<file path="config.mk">
export PLATFORM = asap7
export DESIGN_NAME = rsa_op_sequencer
export DESIGN_NICKNAME = d
export VERILOG_FILES = /design/src/rtl/rsa_op_sequencer.sv
export SDC_FILE = /design/constraint.sdc
export NUM_CORES = 1
export LEC_CHECK = 0
export ABC_AREA = 1
export BUFFER_PORTS_ARGS = -buffer_cell BUFx2_ASAP7_75t_R
export CAP_MARGIN = 20
export CORE_MARGIN = 1.2
export CORE_UTILIZATION = 44
export CORNER = TC
export CTS_CLUSTER_DIAMETER = 15
export CTS_CLUSTER_SIZE = 16
export DETAILED_ROUTE_END_ITERATION = 16
export HOLD_SLACK_MARGIN = 10.0
export PLACE_DENSITY = 0.71
export SYNTH_ARGS = -nofsm -noshare
export SYNTH_HDL_FRONTEND = slang
export SYNTH_SLANG_ARGS = --single-unit
export TNS_END_PERCENT = 10
</file>
<file path="constraint.sdc">
# times in ps, capacitances in fF
create_clock -name clk -period 840 [get_ports clk]
set_input_delay 252 -clock clk [delete_from_list [all_inputs] [get_ports clk]]
set_output_delay 252 -clock clk [all_outputs]
set_load 0.5 [all_outputs]
</file>
<file path="src/rtl/rsa_op_sequencer.sv">
// Sequences the RSA core through keygen (start/fin1), key load (start1) and exponentiation (start2/finish).
// Optional RSA_SEQ_TIMEOUT_EN aborts a stalled keygen/exponentiation wait with resp_err.
module rsa_op_sequencer #(
    parameter int DATA_W         = 16,
    parameter int PRIME_W        = 8,
    parameter int GAP_CYCLES     = 4,
    parameter int TIMEOUT_CYCLES = 1024
) (
    input  logic               clk,
    input  logic               rst_n,
    input  logic               req_valid,
    output logic               req_ready,
    input  logic [DATA_W-1:0]  req_msg,
    input  logic [PRIME_W-1:0] req_p,
    input  logic [PRIME_W-1:0] req_q,
    input  logic               req_reuse_key,
    output logic               resp_valid,
    input  logic               resp_ready,
    output logic [DATA_W-1:0]  resp_data,
    output logic [DATA_W-1:0]  resp_n,
    output logic [PRIME_W-1:0] resp_ekey,
    output logic [DATA_W-1:0]  resp_dkey,
    output logic               resp_err,
    output logic [DATA_W-1:0]  core_input,
    output logic [PRIME_W-1:0] core_p,
    output logic [PRIME_W-1:0] core_q,
    output logic               core_start,
    output logic               core_start1,
    output logic               core_start2,
    input  logic [DATA_W-1:0]  core_output,
    input  logic [DATA_W-1:0]  core_n,
    input  logic [PRIME_W-1:0] core_ekey,
    input  logic [DATA_W-1:0]  core_dkey,
    input  logic               core_fin1,
    input  logic               core_finish
);
    localparam int GAP_EFF = (GAP_CYCLES < 1) ? 1 : GAP_CYCLES;
    localparam int GAP_W   = $clog2(GAP_EFF + 1);

    typedef enum logic [2:0] {IDLE, KEYGEN, LOAD, GAP, RUN, DONE} state_t;

    state_t             state, state_nxt;
    logic               first;
    logic [GAP_W-1:0]   gap_cnt;
    logic               key_cached;
    logic [PRIME_W-1:0] cached_p, cached_q;
    logic               accept, reuse_hit, keygen_done, run_done, timeout, timed_out;

    assign accept      = req_valid && (state == IDLE);
    assign reuse_hit   = req_reuse_key && key_cached && (req_p == cached_p) && (req_q == cached_q);
    // The core's done levels are only trusted after our own start pulse has been seen.
    assign keygen_done = (state == KEYGEN) && !first && core_fin1;
    assign run_done    = (state == RUN) && !first && core_finish;
    assign timed_out   = timeout && !keygen_done && !run_done;

`ifdef RSA_SEQ_TIMEOUT_EN
    localparam int WAIT_W = $clog2(TIMEOUT_CYCLES + 1);
    logic [WAIT_W-1:0] wait_cnt;

    assign timeout = ((state == KEYGEN) || (state == RUN)) && (wait_cnt == WAIT_W'(TIMEOUT_CYCLES - 1));

    always_ff @(posedge clk or negedge rst_n) begin
        if (!rst_n) begin
            wait_cnt <= '0;
            resp_err <= 1'b0;
        end else begin
            if ((state == KEYGEN || state == RUN) && !keygen_done && !run_done)
                wait_cnt <= wait_cnt + WAIT_W'(1);
            else
                wait_cnt <= '0;
            if (accept)
                resp_err <= 1'b0;
            else if (timed_out)
                resp_err <= 1'b1;
        end
    end
`else
    assign timeout  = 1'b0;
    assign resp_err = 1'b0;
`endif

    always_ff @(posedge clk or negedge rst_n) begin
        if (!rst_n) begin
            state   <= IDLE;
            first   <= 1'b0;
            gap_cnt <= '0;
        end else begin
            state   <= state_nxt;
            first   <= (state_nxt != state);
            gap_cnt <= (state == GAP) ? gap_cnt + GAP_W'(1) : '0;
        end
    end

    always_comb begin
        state_nxt   = state;
        req_ready   = 1'b0;
        resp_valid  = 1'b0;
        core_start  = 1'b0;
        core_start1 = 1'b0;
        core_start2 = 1'b0;
        case (state)
            IDLE: begin
                req_ready = 1'b1;
                if (req_valid) state_nxt = reuse_hit ? LOAD : KEYGEN;
            end
            KEYGEN: begin
                core_start = first;
                if (keygen_done)    state_nxt = LOAD;
                else if (timed_out) state_nxt = DONE;
            end
            LOAD: begin
                core_start1 = 1'b1;
                state_nxt   = GAP;
            end
            GAP: begin
                if (gap_cnt == GAP_W'(GAP_EFF - 1)) state_nxt = RUN;
            end
            RUN: begin
                core_start2 = first;
                if (run_done || timed_out) state_nxt = DONE;
            end
            DONE: begin
                resp_valid = 1'b1;
                if (resp_ready) state_nxt = IDLE;
            end
            default: state_nxt = IDLE;
        endcase
    end

    always_ff @(posedge clk or negedge rst_n) begin
        if (!rst_n) begin
            core_input <= '0;
            core_p     <= '0;
            core_q     <= '0;
            resp_data  <= '0;
            resp_n     <= '0;
            resp_ekey  <= '0;
            resp_dkey  <= '0;
            key_cached <= 1'b0;
            cached_p   <= '0;
            cached_q   <= '0;
        end else begin
            if (accept) begin
                core_input <= req_msg;
                core_p     <= req_p;
                core_q     <= req_q;
            end
            if (keygen_done) begin
                resp_n     <= core_n;
                resp_ekey  <= core_ekey;
                resp_dkey  <= core_dkey;
                key_cached <= 1'b1;
                cached_p   <= core_p;
                cached_q   <= core_q;
            end
            if (run_done) resp_data <= core_output;
            if (timed_out) begin
                resp_data  <= '0;
                key_cached <= 1'b0;
            end
        end
    end
endmodule

</file>
== Word-level counts from Yosys, hierarchy flattened ==
Index checks and enable logic that the tools add are counted.
Cells by class
  equality and inequality tests: 9
  reductions and logical operators: 10
  $add $sub $neg: 1
  multiplexer cells: 13
Operators by type and width (number)
  3-bit 2-to-1 mux: 6
  3-bit case mux with 6 select lines: 1
  8-bit == test: 2
  3-bit by 2-bit == test with 1-bit output, second input constant: 3
  1-bit logical AND: 8
  3-bit == test, second input constant: 2
  1-bit 2-to-1 mux: 5
  3-bit by 1-bit adder with 3-bit output, second input constant: 1
  3-bit by 1-bit == test with 1-bit output, second input constant: 1
  3-bit zero test: 1
  3-bit != test: 1
  2-bit 2-to-1 mux: 1
  1-bit zero test: 1
Storage, ports and cells
  output and inout bits: 94
  word-level logic and storage cells: 46
  input bits: 95
  register bits: 112

== Depth between registers and ports, before layout ==
  depth in word-level cells: 7
  mapped depth: 10
  mapped depth without buffers: 9

== Least setup slack after synthesis ==
No wires, ideal clock.
  kind: reg-to-output
  start: register state[2]
  end: output port core_start2
  slack: 384.9 ps
  cell stages (with the launch flop): 6
  buffers on the path: 2
  data arrival time: 203.1 ps
  cell sequence: DFFASRHQNx1 -> INVx2 -> AND3x1 -> BUFx3 -> BUFx3 -> AND2x2
On the way
  cells in the longest elaborated chain, start to end: 2
RTL lines
  from (decl): line 42  | state_t state, state_nxt;
  from (signal assigned): line 88  | state <= state_nxt;
  3-bit == test: line 101  | case (state)
  1-bit 2-to-1 mux: line 101
  to (decl): line 29  | output logic core_start2,
Every way passes these cells.

== Worst setup path after layout ==
Same ends and word-level chain as after synthesis.

==> impl_results.md <==
- Status: finished, final reports clean
- Type of element capturing the critical path: output port
- Hold-fix buffers at CTS: 0
- Worst-path cell chain: INVx2, AND3x1, AND2x2, BUFx2
- Routed Antenna Nets: 0
- Fin Setup TNS: 0 ps
- Std cell rows: 48
- Max FO, Critical Path: 20
- Number of synthesized register bits: around 110
- Placed insts: 914
- Die height: 15.8 um
- Storage element area: 42.5 um2
- Main flop type after synthesis: DFFASRHQNx1
- CTS HTree Levels: 3
- Pwr per Cell Area: 6700 mW/mm2
- Peak Freq: 1740 MHz
- Die area: 248 um2
- CTS Buffer Depth: 2
- Setup Crit Path Kind: reg -> out
- Synth async-reset ratio: 100%
- Finished Layout Cells: a little over 900
- Clock root buffer: BUFx4
- Nets: slightly above 900
- Core footprint: 172 um2
- Leak: 0.0635 uW
- Hold Path Class: reg -> reg
- DR vias: 5,579
- Iteration-0 DRC Markers: 112
- Grt ovf: 0
- GR Util All Layers: 8.18%
- CTS sink count: around 110
- Post-CTS Setup Repair Bufs: 0
- R2R Setup Slk: 433 ps
- Gpl congestion: between 0.5 and 0.6
- Vias/cell: roughly 6
- Diode count: 0
- Slew HR: 26.8%
- Hold path depth: 1
- Crit path DAT: 322 ps
- Min cycle time layout: 574 ps
- Initial Util: ~46%
- Post-Synthesis Cells: 546
- Clock Latency Late Sink: 68 ps
- Post-synth cell types: 29
- Synth Warn #: 1
- RSZ-0062 raised after global routing: false
- Fin. Hold Viols: 0
- Final setup violating endpoints: 0
- DR pass1 iterations: 3
- Fraction of layout cells with a size suffix above 1: 28.9%
- Skew final: between 5 and 6 ps
- Hpwl dp: 1250 um
- Final Total Pwr: roughly 670 uW
- Final Cycle Share: 68.4%
- Hold path endpoint: key_cached
- Worst R2R Start: state[0]
- # DRC: 0
- WP data required: 588 ps
- Port Buf Inserts: 187
- Launching element type of the critical path: register
- Vias in the first global route: around 5,400
- PostCTS Resize Cnt: 0
- DRT Wirelength: 1660 um
- Fill count: just under 1,000
- Tightest Pin Transition: 234 ps
- I/O pin count: between 150 and 200
- Worst Setup SP: state[2]
- CP max-delay cell: DFFASRHQNx1
- Maximum vdd drop: 0.00148 V
- R2r endpoint: resp_n[3]
- Area of the multi-input gates: 28.5 um2
- Max_cap viols: 0
- Die width: 15.8 um
- Area delta synth->final: 26.4%
- Wire length of the first global-routing pass: 2640 um
- CTS buffer count: 9
- Largest stage delay, worst path: approximately 87 ps
- Mean post-synth cell area: 0.144 um2
- Fin. max-slew vios: 0
- Hold Crit Start: key_cached
- Largest net degree at the start of global routing: 68
- Synthesized area: approximately 79 um2
- CTS tree: built
- Sequential area share after synthesis: a little over half
- DR WL/cell: around 1.8 um
- Core Util, Final: 57.7%
- Reg2reg path depth: 7
- Clk slew on worst S/H paths: 32 ps
## metrics by stage
step           hold slack (ps)  instance area [um2]  worst slack [ps]
2_1_floorplan             60.7                 83.4               385
3_3_place_gp              64.5                 97.4               315
3_5_place_dp              64.7                 97.4               309
4_1_cts                   63.7                 99.3               262
5_1_grt                   65.9                 99.3               253
6_report                  64.6                 99.3               266
## synth_stat cells, types with 2 or more instances
master         n  area [um2]
DFFASRHQNx1  112        42.5
AO21x1       106        9.27
INVx1        100        4.37
NOR2x1        70        6.12
AND3x1        55        4.81
NAND2x1       19        1.66
BUFx3         15        1.31
BUFx2         11       0.802
XOR2x2        10        1.60
XNOR2x2        6       0.962
AND2x2         5       0.437
INVx2          5       0.292
NAND3x1        5       0.802
AOI21x1        4       0.467
NOR3x1         3       0.481
OAI21x1        3       0.350
AND3x4         2       0.408
AOI22x1        2       0.292
BUFx12f        2       0.525
OR2x2          2       0.175
## critical path: cells and delay by family, from the launching register on
family        cells  cell delay (ps)
buf+inv           2               40
flops             1               87
simple gates      2              126
## registers in the layout, indices dropped and copies added (netlist names), 8 cells and up
signal and flops:
resp_ekey 8, resp_dkey 16, resp_data 16, cached_p 8, resp_n 16, core_input 16, cached_q 8, core_p 8
core_q 8
## cell families after synthesis
logic type                Yosys count  synth area share [%]
and+or+nand+nor                   163                  19.3
DFF                               112                  54.0
AOI/OAI and AO/OA                 118                  13.7
other                               2                 0.111
buffers and inverters             135                  9.58
xor gates and xnor gates           16                  3.27
## worst max-delay path by stage
| stage | end | depth (start not counted) |
|---|---|---|
| after detailed placement | resp_dkey[11] | 6 |
| after floorplan | core_start2 | 5 |
| after global routing | core_start2 | 4 |
| after global placement | resp_dkey[4] | 6 |
| final | core_start2 | 4 |
| after CTS | core_start2 | 4 |
## per-layer routing
layer	up-vias	track usage, %	wire length [um]
M4	106	4.20	200
M3	366	15.2	738
M5	0	3.49	101
M7	-	0	0
M2	2962	17.6	613
M6	0	0	0
M1	2145	-	-
## cell usage in the layout (no fill, tap or decap), drive strengths merged
cell,netlist,final
OA21,1,1
AOI21,4,4
OA22,1,1
XOR2,10,10
TIEHI,1,112
XNOR2,6,6
DFFASRHQN,112,112
OAI21,3,3
TIELO,1,1
NOR3,3,3
AND2,5,5
AND3,58,58
NOR2,71,71
INV,106,110
OAI22,1,1
NAND3,5,5
AO21,106,106
OR2,2,2
AOI22,2,2
NAND2,19,19
BUF,29,202
## report_power, final
part	total (uW)	switching [uW]	leakage (uW)	internal, uW
Clock	89.4	53.0	0.00244	36.4
Sequential	287	44.9	0.0185	242
Combinational	288	132	0.0426	156
## cell type report
class                      instances  area share, %
clock buffer                      12           1.51
tap                               96           2.82
timing repair buffer             190           14.1
sequential                       112           42.8
tie                              113           4.98
multi-input combinational        297           28.7
inverter                         106           4.77
clock inverter                     4          0.411
No activity file was read; power rests on OpenSTA's default activity.
